==> config.mk <==
export PLATFORM = ihp-sg13g2
export DESIGN_NAME = gate_bist
export DESIGN_NICKNAME = d
export VERILOG_FILES = /design/src/rtl/gate_bist.sv
export SDC_FILE = /design/constraint.sdc
export NUM_CORES = 1
export LEC_CHECK = 0
export BUFFER_PORTS_ARGS = -buffer_cell sg13g2_buf_1
export CAP_MARGIN = 30
export CORE_ASPECT_RATIO = 1.1
export CORE_UTILIZATION = 55
export DETAILED_ROUTE_END_ITERATION = 6
export PLACE_DENSITY_LB_ADDON = 0.1
export SETUP_SLACK_MARGIN = 0.1
export SLEW_MARGIN = 20
export SYNTH_ARGS = -nofsm -noshare
export SYNTH_HDL_FRONTEND = slang
export SYNTH_SLANG_ARGS = --single-unit
==> constraint.sdc <==
create_clock -name clk -period 3.15 [get_ports clk]
set_clock_uncertainty 0.1 [all_clocks]
set_input_delay 0.63 -clock clk [delete_from_list [all_inputs] [get_ports clk]]
set_output_delay 0.63 -clock clk [all_outputs]
set_load 0.005 [all_outputs]
==> src/rtl/gate_bist.sv <==
// Exhaustive self-test sequencer for one combinational gate: sweeps every input
// vector and compares the DUT output against a reference delayed by LAT clocks.
module gate_bist #(
  parameter int unsigned WIDTH = 2,
  parameter int unsigned LAT   = 1,
  parameter int unsigned ERR_W = 8
) (
  input  logic             clk,
  input  logic             rst_n,
  input  logic             start,
  input  logic [2:0]       mode,
  input  logic             dut_y,
  output logic [WIDTH-1:0] vec_out,
  output logic             busy,
  output logic             done,
  output logic             pass,
  output logic [ERR_W-1:0] err_count,
  output logic [WIDTH-1:0] fail_vec,
  output logic             fail_valid
);
  localparam int unsigned DRAIN_W = 3;
  localparam int unsigned ENTRY_W = WIDTH + 2;

  typedef enum logic [1:0] {IDLE, RUN, DRAIN, DONE} state_e;

  state_e               state_q, state_d;
  logic [2:0]           mode_q, mode_d;
  logic [WIDTH-1:0]     vec_q, vec_d;
  logic [DRAIN_W-1:0]   drain_q, drain_d;
  logic                 busy_q, busy_d;
  logic                 done_q, done_d;
  logic                 pass_q, pass_d;
  logic [ERR_W-1:0]     err_q, err_d;
  logic [WIDTH-1:0]     fvec_q, fvec_d;
  logic                 fv_q, fv_d;

  logic                 exp_now;
  logic                 cmp_en;
  logic                 cmp_exp;
  logic [WIDTH-1:0]     cmp_vec;
  logic                 mismatch;

  function automatic logic gate_eval(input logic [2:0] m, input logic [WIDTH-1:0] v);
    case (m)
      3'd0:    return &v;
      3'd1:    return |v;
      3'd2:    return ^v;
      3'd3:    return ~&v;
      3'd4:    return ~|v;
      3'd5:    return ~^v;
      3'd6:    return v[0];
      default: return ~v[0];
    endcase
  endfunction

  assign exp_now = gate_eval(mode_q, vec_q);

  // Reference pipeline aligning {valid, expected, vector} with the DUT response.
  if (LAT > 0) begin : g_line
    logic [LAT-1:0][ENTRY_W-1:0] dl_q;
    logic [ENTRY_W-1:0]          dl_in;

    assign dl_in = {state_q == RUN, exp_now, vec_q};

    if (LAT == 1) begin : g_one
      always_ff @(posedge clk or negedge rst_n) begin
        if (!rst_n) dl_q <= '0;
        else        dl_q <= dl_in;
      end
    end else begin : g_many
      always_ff @(posedge clk or negedge rst_n) begin
        if (!rst_n) dl_q <= '0;
        else        dl_q <= {dl_q[LAT-2:0], dl_in};
      end
    end

    assign {cmp_en, cmp_exp, cmp_vec} = dl_q[LAT-1];
  end else begin : g_direct
    assign cmp_en  = (state_q == RUN);
    assign cmp_exp = exp_now;
    assign cmp_vec = vec_q;
  end

  assign mismatch = cmp_en && (dut_y != cmp_exp);

  always_comb begin
    state_d = state_q;
    mode_d  = mode_q;
    vec_d   = vec_q;
    drain_d = drain_q;
    done_d  = 1'b0;
    pass_d  = pass_q;
    err_d   = err_q;
    fvec_d  = fvec_q;
    fv_d    = fv_q;

    // Saturating error count; only the first failing vector is kept.
    if (mismatch) begin
      if (err_q != '1) err_d = err_q + ERR_W'(1);
      if (!fv_q) begin
        fv_d   = 1'b1;
        fvec_d = cmp_vec;
      end
    end

    case (state_q)
      IDLE: begin
        if (start) begin
          state_d = RUN;
          mode_d  = mode;
          vec_d   = '0;
          err_d   = '0;
          fvec_d  = '0;
          fv_d    = 1'b0;
          pass_d  = 1'b0;
        end
      end
      RUN: begin
        if (vec_q == '1) begin
          if (LAT > 0) begin
            state_d = DRAIN;
            drain_d = DRAIN_W'(LAT - 1);
          end else begin
            state_d = DONE;
            done_d  = 1'b1;
            pass_d  = (err_d == '0);
          end
        end else begin
          vec_d = vec_q + WIDTH'(1);
        end
      end
      DRAIN: begin
        if (drain_q == '0) begin
          state_d = DONE;
          done_d  = 1'b1;
          pass_d  = (err_d == '0);
        end else begin
          drain_d = drain_q - DRAIN_W'(1);
        end
      end
      default: state_d = IDLE;
    endcase

    busy_d = (state_d == RUN) || (state_d == DRAIN);
  end

  always_ff @(posedge clk or negedge rst_n) begin
    if (!rst_n) begin
      state_q <= IDLE;
      mode_q  <= '0;
      vec_q   <= '0;
      drain_q <= '0;
      busy_q  <= 1'b0;
      done_q  <= 1'b0;
      pass_q  <= 1'b0;
      err_q   <= '0;
      fvec_q  <= '0;
      fv_q    <= 1'b0;
    end else begin
      state_q <= state_d;
      mode_q  <= mode_d;
      vec_q   <= vec_d;
      drain_q <= drain_d;
      busy_q  <= busy_d;
      done_q  <= done_d;
      pass_q  <= pass_d;
      err_q   <= err_d;
      fvec_q  <= fvec_d;
      fv_q    <= fv_d;
    end
  end

  assign vec_out    = vec_q;
  assign busy       = busy_q;
  assign done       = done_q;
  assign pass       = pass_q;
  assign err_count  = err_q;
  assign fail_vec   = fvec_q;
  assign fail_valid = fv_q;

endmodule

# After elaboration in Yosys (flattened, before gate mapping)
# Index checks and enable logic that the tools add are counted.
totals:
  elab_cells: 79
  regBits: 28
  out_inout_bits: 16
op_classes:
  n_eq_ne: 18
  n_mux: 27
  n_bitwise: 1
  n_reduce_logical: 19
  add_sub_neg: 3
ops:
  columns: ["op", "n"]
  rows:
  - ["$mux 8", 4]
  - ["$mux 2", 9]
  - ["$eq 3x3->1 const B", 3]
  - ["$reduce_and 3->1", 3]
  - ["$add 8x1->8 const B", 1]
  - ["$logic_not 8->1", 1]
  - ["$ne 2x2->1 const B", 4]
  - ["$ne 8x8->1 const B", 1]
  - ["$mux 1", 7]
  - ["$pmux 1 s7", 1]
  - ["$eq 2x2->1 const B", 3]
  - ["$eq 3x2->1 const B", 2]
  - ["$logic_not 3->1", 2]
  - ["$mux 3", 2]
  - ["$pmux 2 s3", 1]
  - ["$pmux 3 s2", 1]
  - ["$reduce_bool 2->1", 3]
  - ["$eq 2x1->1 const B", 2]
  - ["$pmux 2 s2", 1]
  - ["$reduce_and 2->1", 2]
  - ["$eq 3x1->1 const B", 1]
  - ["$sub 3x1->3 const B", 1]
  - ["$add 2x1->2 const B", 1]
  - ["$logic_not 1->1", 2]
  - ["other kinds (10)", 10]

# Depth between registers and ports, before layout
# Gate-level depths: netlist (run 1).
depth:
  ltp_word: 6
  depth_mapped: 5

# Worst setup path before layout (run 1)
# No wires, ideal clock.
synth_path:
  path_kind: "input to register"
  startpoint: "input dut_y"
  endpoint: "register pass_q (netlist: pass)"
  path_slack_ps: 1696
  cell_stages: 5
  arrival_time_ps: 1226
  path_buffers: 0
  t_required_ps: 2923
  cell_sequence: "xnor2_1 > or3_1 > mux2_1 > nand3_1 > o21ai_1"
synth_via:
  elab_chain_cells: 6
synth_rtl:
  columns: ["item", "line", "text"]
  rows:
  - ["start, declared", "12", "input logic dut_y,"]
  - ["$ne 1x1->1", "84", "assign mismatch = cmp_en && (dut_y != cmp_exp);"]
  - ["$logic_and 1x1->1", "84", null]
  - ["$mux 8", "98", "if (mismatch) begin"]
  - ["$logic_not 8->1", "136", "pass_d = (err_d == '0);"]
  - ["$mux 1", "133", "if (drain_q == '0) begin"]
  - ["$pmux 1 s2", "106", "case (state_q)"]
  - ["end signal, assigned", "166", "pass_q <= pass_d;"]
  - ["end, declared", "32", "logic pass_q, pass_d;"]
# Every way passes these cells. The select of a mux whose other input is x is not followed.
# A chain may end at the register's enable or synchronous reset.

# Worst setup path in the final report (run 1)
# Same ends and word-level chain as after synthesis.

==> results.cfg, run 1 <==
[outcome]
status = finished clean

[floorplan]
die_height_um = 104.4
start_util = 0.5679
die_w_um = 98.13
rows = 18
taps = 0
design.die.area_mm2 = 0.01025
core-area_mm2 = 0.004246
io_pins = 23

[grt]
grt_pass1_wl_um = 5954
grt_pass1_vias = 987
grt_max_degree = 9
grt.total_usage = 0.05417
grt_overflow = 0
antenna_found_initial = 0

[timing]
tightest_slew_ns = 0.2321
fmaxAchievable_ghz = 0.7126
setup_tns_ns = 0
finalSetupViolCount = 0
drv_fanout = 0
max-slew-margin-rel = 0.9074
finalHoldViolCount = 0
setup_ws_ns = 1.747
fin_crit_ns = 1.403
rsz0062_at_grt = no
final_max_slew_viol_count = 0
timing.final.crit_share = 0.4455

[power_and_ir_drop]
leakagePower_nw = 112.6
p_per_area_mw_per_mm2 = 407.5
cell_internal_pwr_uw = 799.0
p_clk_frac = 0.093
p_comb_frac = 0.234
netSwitchingFraction = 0.2525
p_switching_uw = 269.9
vdd_drop_max_mv = 3.392
p_seq_frac = 0.673

[critical_path]
end_kind = register
regToRegSetupSlack_ns = 1.98
cp_max_fo = 4
reg2regPathDepth = 5
crit_type = input pin to register
r2r-start = err_count[1]$_DFF_PN0_
worst_ep_arrival_time_ns = 1.39
worst_setup_path_start_kind = input pin
critical_path_required_ns = 3.14
timing.rr.end = pass$_DFFE_PN0P_

[route]
post_drt_wl_per_cell_um = 22.29
route.metal3.wl_um = 1450
antenna_left = 0
drc = 0
first_pass_iters = 5
vias = 1022
route.metal4.wl_um = 87
viasPerCell = 6.157
drtIter0Drc = 73
drt-total-wl_um = 3700
wl_metal2_um = 2163

[logic_synthesis]
synth_area_per_cell_um2 = 17.47
synth_top_area_frac = 0.5688
synth-seq-cells = 28
syn_inst = 138
syn_area_mm2 = 0.002411
synth.distinct_cells = 26
synthesis.nets = 145
synth_ff_type = dfrbpq_1
synth_common_cells = dfrbpq_1 (28), a21oi_1 (17), nor2_1 (13), nand2_1 (12), inv_1 (11)
yosysWarningCount = 1
yosysMostFrequentCell = dfrbpq_1
synth_largest_area_cell = dfrbpq_1
ys_seq_area_frac = 0.5688
synth.area.top_cells = dfrbpq_1 (57%), a21oi_1 (6.4%), nor2_1 (3.9%)

[cts]
cts_setup_buffers = 0
cts_max_level = 2
cts_made_buffers = 5
cts_resized = 0
cts_tree = built
cts.sinks = 28
cts_hold_buf = 0
root_buffer = buf_2
clockBufferDepth = 2
clk_latency_ns = 0.21
clkTransAtPathRegs_ns = 0.07

[place]
place.port_buffers = 22
hpwl_um = 2895
dp_worst_setup_slack_ns = 1.540
gp_congestion = 0.4704

[cells_and_area]
drive_above_1_share = 0.06024
syn_to_final_growth_pct = 8.803
fill_cells = 221
insertedDiodeCount = 0
layout.nets = 175

[min_path]
hold-path-cell-count = 0
hold_path.class = register to register
holdCritStartpoint = vec_out[1]$_DFFE_PN0P_
worstHoldEndpoint = g_line.dl_q[1]$_DFF_PN0_

[run]
drv_cap = 0
## cells in the final DEF (no fill, tap or decap), drive strengths merged
master,instances
xnor2,2
xor2,1
nor4,1
nand3b,1
nor2b,5
a221oi,2
inv,11
nand3,6
o21ai,7
mux2,5
a21oi,17
nand2,12
nand4,2
nor3,8
and2,3
dfrbpq,28
buf,31
nand2b,3
nor2,14
and4,1
a21o,3
or3,1
or2,2
## power groups by stage
stage | sequential [mW] | clock (mW) | combinational, mW
floorplan | 0.715 | 0 | 0.181
global placement | 0.727 | 0 | 0.248
detailed placement | 0.731 | 0 | 0.252
CTS | 0.720 | 0.105 | 0.254
global route | 0.730 | 0.116 | 0.286
finish | 0.720 | 0.0997 | 0.250
## layer usage
metal	part of all wire	GRT usage
Metal2	0.58	0.1567
Metal3	0.39	0.07096
Metal5	0	0
Metal4	0.024	0
## worst max-delay path, stage by stage
cell     delay (ns)
buf_1          0.07
xnor2_1        0.16
or3_1          0.20
mux2_1         0.16
nand3_1        0.07
o21ai_1        0.09
## final cells by class
type,instances,area (µm²),share of cell area
timing repair buffer,26,188.7,0.07192
multi-input combinational,96,958.0,0.3651
clock buffer,5,45.36,0.01729
inverter,11,59.88,0.02282
sequential,28,1372,0.5228
## sequential cells by signal (all words and copies together), names as in the netlist
name,flops
err_count,8
drain_q,3
done,1
vec_out,2
fail_vec,2
state_q,2
mode_q,3
g_line.dl_q,4
fail_valid,1
busy,1
pass,1
## stage by stage
stage	instance area [µm²]	util	instances	total power, mW	hold slack [ns]
2_1_floorplan	2411	-	138	0.8952	0.1402
3_3_place_gp	2578	0.6073	161	0.9747	0.1697
3_5_place_dp	2578	0.6073	161	0.9836	0.1769
4_1_cts	2624	0.6179	166	1.079	0.1931
5_1_grt	2624	0.6179	166	1.131	0.2078
6_report	2624	0.6179	166	1.069	0.1933
## how the worst max path moves through the flow
stage	cells past startpoint	endpoint	from
floorplan	5	pass$_DFFE_PN0P_	dut_y
global placement	6	pass$_DFFE_PN0P_	dut_y
detailed placement	6	pass$_DFFE_PN0P_	dut_y
CTS	6	pass$_DFFE_PN0P_	dut_y
global route	5	err_count[6]$_DFF_PN0_	dut_y
finish	6	pass$_DFFE_PN0P_	dut_y
## cells by family after synthesis
logic type | count (synthesis) | synth area share
AOI/OAI and AO/OA | 29 | 0.1181
DFF | 28 | 0.5688
buffers and inverters | 14 | 0.03386
muxes | 5 | 0.03762
and+or+nand+nor | 59 | 0.2235
xor gates and xnor gates | 3 | 0.01806
Note: power is estimated with default switching activity, not from simulation.
==> run 2: changes to the inputs <==
Settings changed: CORE_UTILIZATION 55 to 50.
Clock period 3.15 ns to 1.15 ns, I/O delays scaled along.
==> results.cfg, run 2 (synthesis gave the netlist of run 1 again) <==
[floorplan]
io_pins = 23
design.die.area_mm2 = 0.01091
core-area_mm2 = 0.004474
start_util = 0.5389
rows = 18
taps = 0
die_height_um = 107.8
die_w_um = 101.2

[critical_path]
cp-startpoint = err_count[0]$_DFF_PN0_
cp_max_fo = 6
r2r-start = err_count[0]$_DFF_PN0_
worst_setup_path_start_kind = register
crit_path_cell_trace = buf_1 > nand2_1 > nor3_2 > and4_1 > nor3_1
end_kind = register
timing.critical_path.slowest_stage_cell = nor3_2
critPathMaxStageDelay_ns = 0.22
critical_path_required_ns = 1.15
crit_type = register to register
worst_ep_arrival_time_ns = 1.09

[route]
drc = 0
wl_metal2_um = 2391
drtIter0Drc = 97
first_pass_iters = 4
route.metal3.wl_um = 1622
drt-total-wl_um = 4133
post_drt_wl_per_cell_um = 21.98
viasPerCell = 6.043
vias = 1136
antenna_left = 0
route.metal4.wl_um = 116

[power_and_ir_drop]
vdd_drop_max_mv = 9.895
p_per_area_mw_per_mm2 = 1081
p_seq_frac = 0.633
cell_internal_pwr_mw = 2.301
p_clk_frac = 0.088
netSwitchingFraction = 0.2618
p_switching_uw = 816.1
leakagePower_nw = 115.9
p_comb_frac = 0.279

[min_path]
holdCritStartpoint = mode[0]
hold_path.class = input pin to register

[grt]
grt_pass1_vias = 1091
antenna_found_initial = 0
grt.total_usage = 0.05571
grt_max_degree = 9
grt_pass1_wl_um = 6624
grt_overflow = 0

[place]
gp_congestion = 0.4633
hpwl_um = 2924
dp_worst_setup_slack_ns = -0.02706
dpl_cell_area_mm2 = 0.002671
place.port_buffers = 22

[cts]
cts_max_level = 2
cts.sinks = 28
clk_latency_ns = 0.20
clockBufferDepth = 2
clkTransAtPathRegs_ns = 0.08
cts_made_buffers = 5
root_buffer = buf_2
cts_tree = built

[timing]
setup_ws_ns = 0.06573
finalSetupViolCount = 0
finalHoldViolCount = 0
rsz0062_at_grt = yes
fmaxAchievable_ghz = 0.9223
timing.final.crit_share = 0.9428
drv_fanout = 0
final_max_slew_viol_count = 0
fin_crit_ns = 1.084
timing.hold.ws_ns = 0.1116
tightest_slew_ns = 0.2172
max-slew-margin-rel = 0.9134

[outcome]
status = finished clean

[cells_and_area]
layout.nets = 197
final_cell_mix = buf_1 (43), dfrbpq_1 (19), a21oi_1 (16)
insertedDiodeCount = 0
largest_reg_flops = 8
design_area_mm2 = 0.002883
drive_above_1_share = 0.1649
syn_to_final_growth_pct = 19.56
final_common_cell = buf_1

[run]
drv_cap = 0
[run 2: cell types whose count changed in the layout (fill, tap and decap cells not counted), moves of 2 or more]
cell	before	now
nor2_1	13	11
nand2_1	12	10
dfrbpq_1	28	19
dfrbpq_2	0	9
buf_1	26	43
nand2_2	0	2
buf_8	0	3
nor2_2	1	3
buf_2	5	7
[run 2: per-layer routing]
| metal | vias to the layer above | GRT usage | part of all wire |
|---|---|---|---|
| Metal5 | - | 0 | 0.00048 |
| Metal4 | 2 | 0 | 0.028 |
| Metal3 | 26 | 0.07391 | 0.39 |
| Metal2 | 510 | 0.1654 | 0.58 |
| Metal1 | 598 | - | - |
[run 2: cell type report]
type	instances	area [µm²]
clock buffers	5	45.36
fillers	219	1591
inverters	11	59.88
multi-input cells	96	988.8
flip-flops and latches	28	1388
repair buffers	48	401.0
[run 2: through the flow]
stage,std cells,util,setup TNS (ns),power (mW)
after detailed placement,169,0.5969,-0.03216,2.703
after floorplan,138,-,0,2.453
final,188,0.6444,0,3.117
after CTS,178,0.6172,0,3.007
after global placement,169,0.5969,-0.002260,2.676
after global routing,188,0.6444,-0.02987,3.291
[run 2: final timing paths]
path / to / slack (ns) / cells after the start
setup reg to reg: err_count[6]$_DFF_PN0_ / 0.07 / 5
max in group asynchronous: fail_vec[0]$_DFF_PN0_ / 0.46 / 2
hold reg to reg: g_line.dl_q[1]$_DFF_PN0_ / 0.19 / 0
hold / removal: mode_q[0]$_DFFE_PN0P_ / 0.11 / 2
setup / recovery: err_count[6]$_DFF_PN0_ / 0.07 / 5
min in group asynchronous: drain_q[0]$_DFFE_PN0P_ / 0.23 / 1
[run 2: critical path: cells and delay by family (launching register included)]
| kind | cells | cell delay [ns] |
|---|---|---|
| and+or+nand+nor | 4 | 0.58 |
| buffers and inverters | 1 | 0.09 |
| DFF | 1 | 0.20 |
[run 2: power by group through the flow]
stage / sequential [mW] / combinational, mW / clock [mW]
2_1_floorplan: 1.96 / 0.495 / 0
3_3_place_gp: 1.98 / 0.691 / 0
3_5_place_dp: 1.99 / 0.711 / 0
4_1_cts: 1.97 / 0.750 / 0.287
5_1_grt: 2.00 / 0.971 / 0.323
6_report: 1.97 / 0.870 / 0.275
[run 2: timing repair]
action / 4_1_cts / 5_1_grt
endpoints found under the setup margin: 7 / 19
pin swaps: 6 / 8
hold buffers: 0 / 0
gates resized for setup: 8 / 9
setup buffers: 4 / 10
==> run 3: changes to the inputs <==
Settings changed: BUFFER_PORTS_ARGS -buffer_cell sg13g2_buf_1 to -buffer_cell sg13g2_buf_2.
==> results.cfg, run 3 (synthesis gave the netlist of run 1 again) <==
[outcome]
status = finished clean

[grt]
grt_pass1_wl_um = 6804
grt_pass1_vias = 1130
grt_max_degree = 9
grt.total_usage = 0.05688
antenna_found_initial = 0
grt_overflow = 0

[timing]
drv_fanout = 0
max-slew-margin-rel = 0.9122
setup_ws_ns = 0.006975
tightest_slew_ns = 0.2202
finalHoldViolCount = 0
timing.final.crit_share = 0.9939
final_max_slew_viol_count = 0
finalSetupViolCount = 0
fin_crit_ns = 1.143
rsz0062_at_grt = yes
timing.hold.ws_ns = 0.1081
setup_tns_ns = 0
fmaxAchievable_ghz = 0.8749

[floorplan]
io_pins = 23
start_util = 0.5389
rows = 18
taps = 0
die_w_um = 101.2
die_height_um = 107.8
core-area_mm2 = 0.004474
design.die.area_mm2 = 0.01091

[route]
drc = 0
drtIter0Drc = 71
drt-total-wl_um = 4508
viasPerCell = 6.115
first_pass_iters = 4
antenna_left = 0
post_drt_wl_per_cell_um = 23.48
vias = 1174

[cells_and_area]
regArea_mm2 = 0.001384
drive_above_1_share = 0.2552
multi_input_area_um2 = 974.3
final_cell_mix = buf_2 (32), buf_1 (24), dfrbpq_1 (21)
fill_cells = 233
layout.nets = 201
syn_to_final_growth_pct = 20.54
insertedDiodeCount = 0
largest_reg_flops = 8
final_common_cell = buf_2

[power_and_ir_drop]
p_clk_frac = 0.087
cell_internal_pwr_mw = 2.322
p_switching_uw = 804.2
p_comb_frac = 0.281
leakagePower_nw = 112.4
netSwitchingFraction = 0.2573
p_seq_frac = 0.632
p_per_area_mw_per_mm2 = 1075
vdd_drop_max_mv = 14.92

[critical_path]
worst_setup_path_start_kind = register
worst_ep_arrival_time_ns = 1.13
end_kind = register
critical_path_required_ns = 1.14
crit_type = register to register
cp_max_fo = 6

[cts]
root_buffer = buf_2
clkTransAtPathRegs_ns = 0.07
cts_max_level = 2
clk_latency_ns = 0.21
cts.sinks = 28
clockBufferDepth = 2
cts_tree = built
cts_made_buffers = 5

[run]
drv_cap = 0

[place]
place.port_buffers = 22
hpwl_um = 3118
gp_congestion = 0.4636
dp_worst_setup_slack_ns = -0.04240

[min_path]
hold_path.class = input pin to register
[run 3: area by class of cell]
cell class,instances,area share
repair buffers,52,0.1523
clock buffers,5,0.01561
flip-flops and latches,28,0.4763
multi-input cells,96,0.3352
inverters,11,0.02060
[run 3: power by group through the flow]
stage                     logic (mW)  clock network [mW]  registers [mW]
after floorplan                0.495                   0            1.96
after global placement         0.730                   0            1.99
after detailed placement       0.746                   0            2.00
after CTS                      0.762               0.285            1.98
after global routing           0.987               0.318            2.01
final                          0.878               0.272            1.98
[run 3: final timing paths]
| kind | slack [ns] | from | cells after the start | to |
|---|---|---|---|---|
| setup / recovery | 0.007 | g_line.dl_q[2]$_DFF_PN0_ | 7 | pass$_DFFE_PN0P_ |
| hold / removal | 0.11 | mode[0] | 2 | mode_q[0]$_DFFE_PN0P_ |
| setup reg to reg | 0.007 | g_line.dl_q[2]$_DFF_PN0_ | 7 | pass$_DFFE_PN0P_ |
| hold reg to reg | 0.19 | vec_out[1]$_DFFE_PN0P_ | 0 | g_line.dl_q[1]$_DFF_PN0_ |
| max in group asynchronous | 0.53 | rst_n | 2 | busy$_DFF_PN0_ |
| min in group asynchronous | 0.13 | rst_n | 1 | drain_q[1]$_DFFE_PN0P_ |
[run 3: repair_timing]
item / in CTS / in global routing
gates resized for setup: 4 / 8
setup buffers: 1 / 15
hold buffers: 0 / 0
pin swaps: 2 / 7
endpoints found under the setup margin: 8 / 17
[run 3: per-stage QoR]
step / area, µm² / total power, mW / cells / utilization
after floorplan: 2411 / 2.453 / 138 / -
after detailed placement: 2694 / 2.747 / 171 / 0.6022
final: 2907 / 3.126 / 192 / 0.6496
after CTS: 2754 / 3.029 / 177 / 0.6156
after global placement: 2694 / 2.716 / 171 / 0.6022
after global routing: 2907 / 3.315 / 192 / 0.6496
[run 3: metal layers]
| metal | up-vias | wire length [µm] | global-route usage |
|---|---|---|---|
| Metal1 | 599 | - | - |
| Metal4 | 2 | 281 | 0.002390 |
| Metal3 | 52 | 1702 | 0.08006 |
| Metal2 | 521 | 2521 | 0.1597 |
| Metal5 | - | 1 | 0 |
[run 3: critical path, stage by stage (launching register included)]
cell and delay [ns]:
dfrbpq_1 0.22, xnor2_1 0.15, buf_1 0.12, nor3_2 0.05, buf_8 0.08, nor4_2 0.11, nand3_1 0.10, o21ai_1 0.10
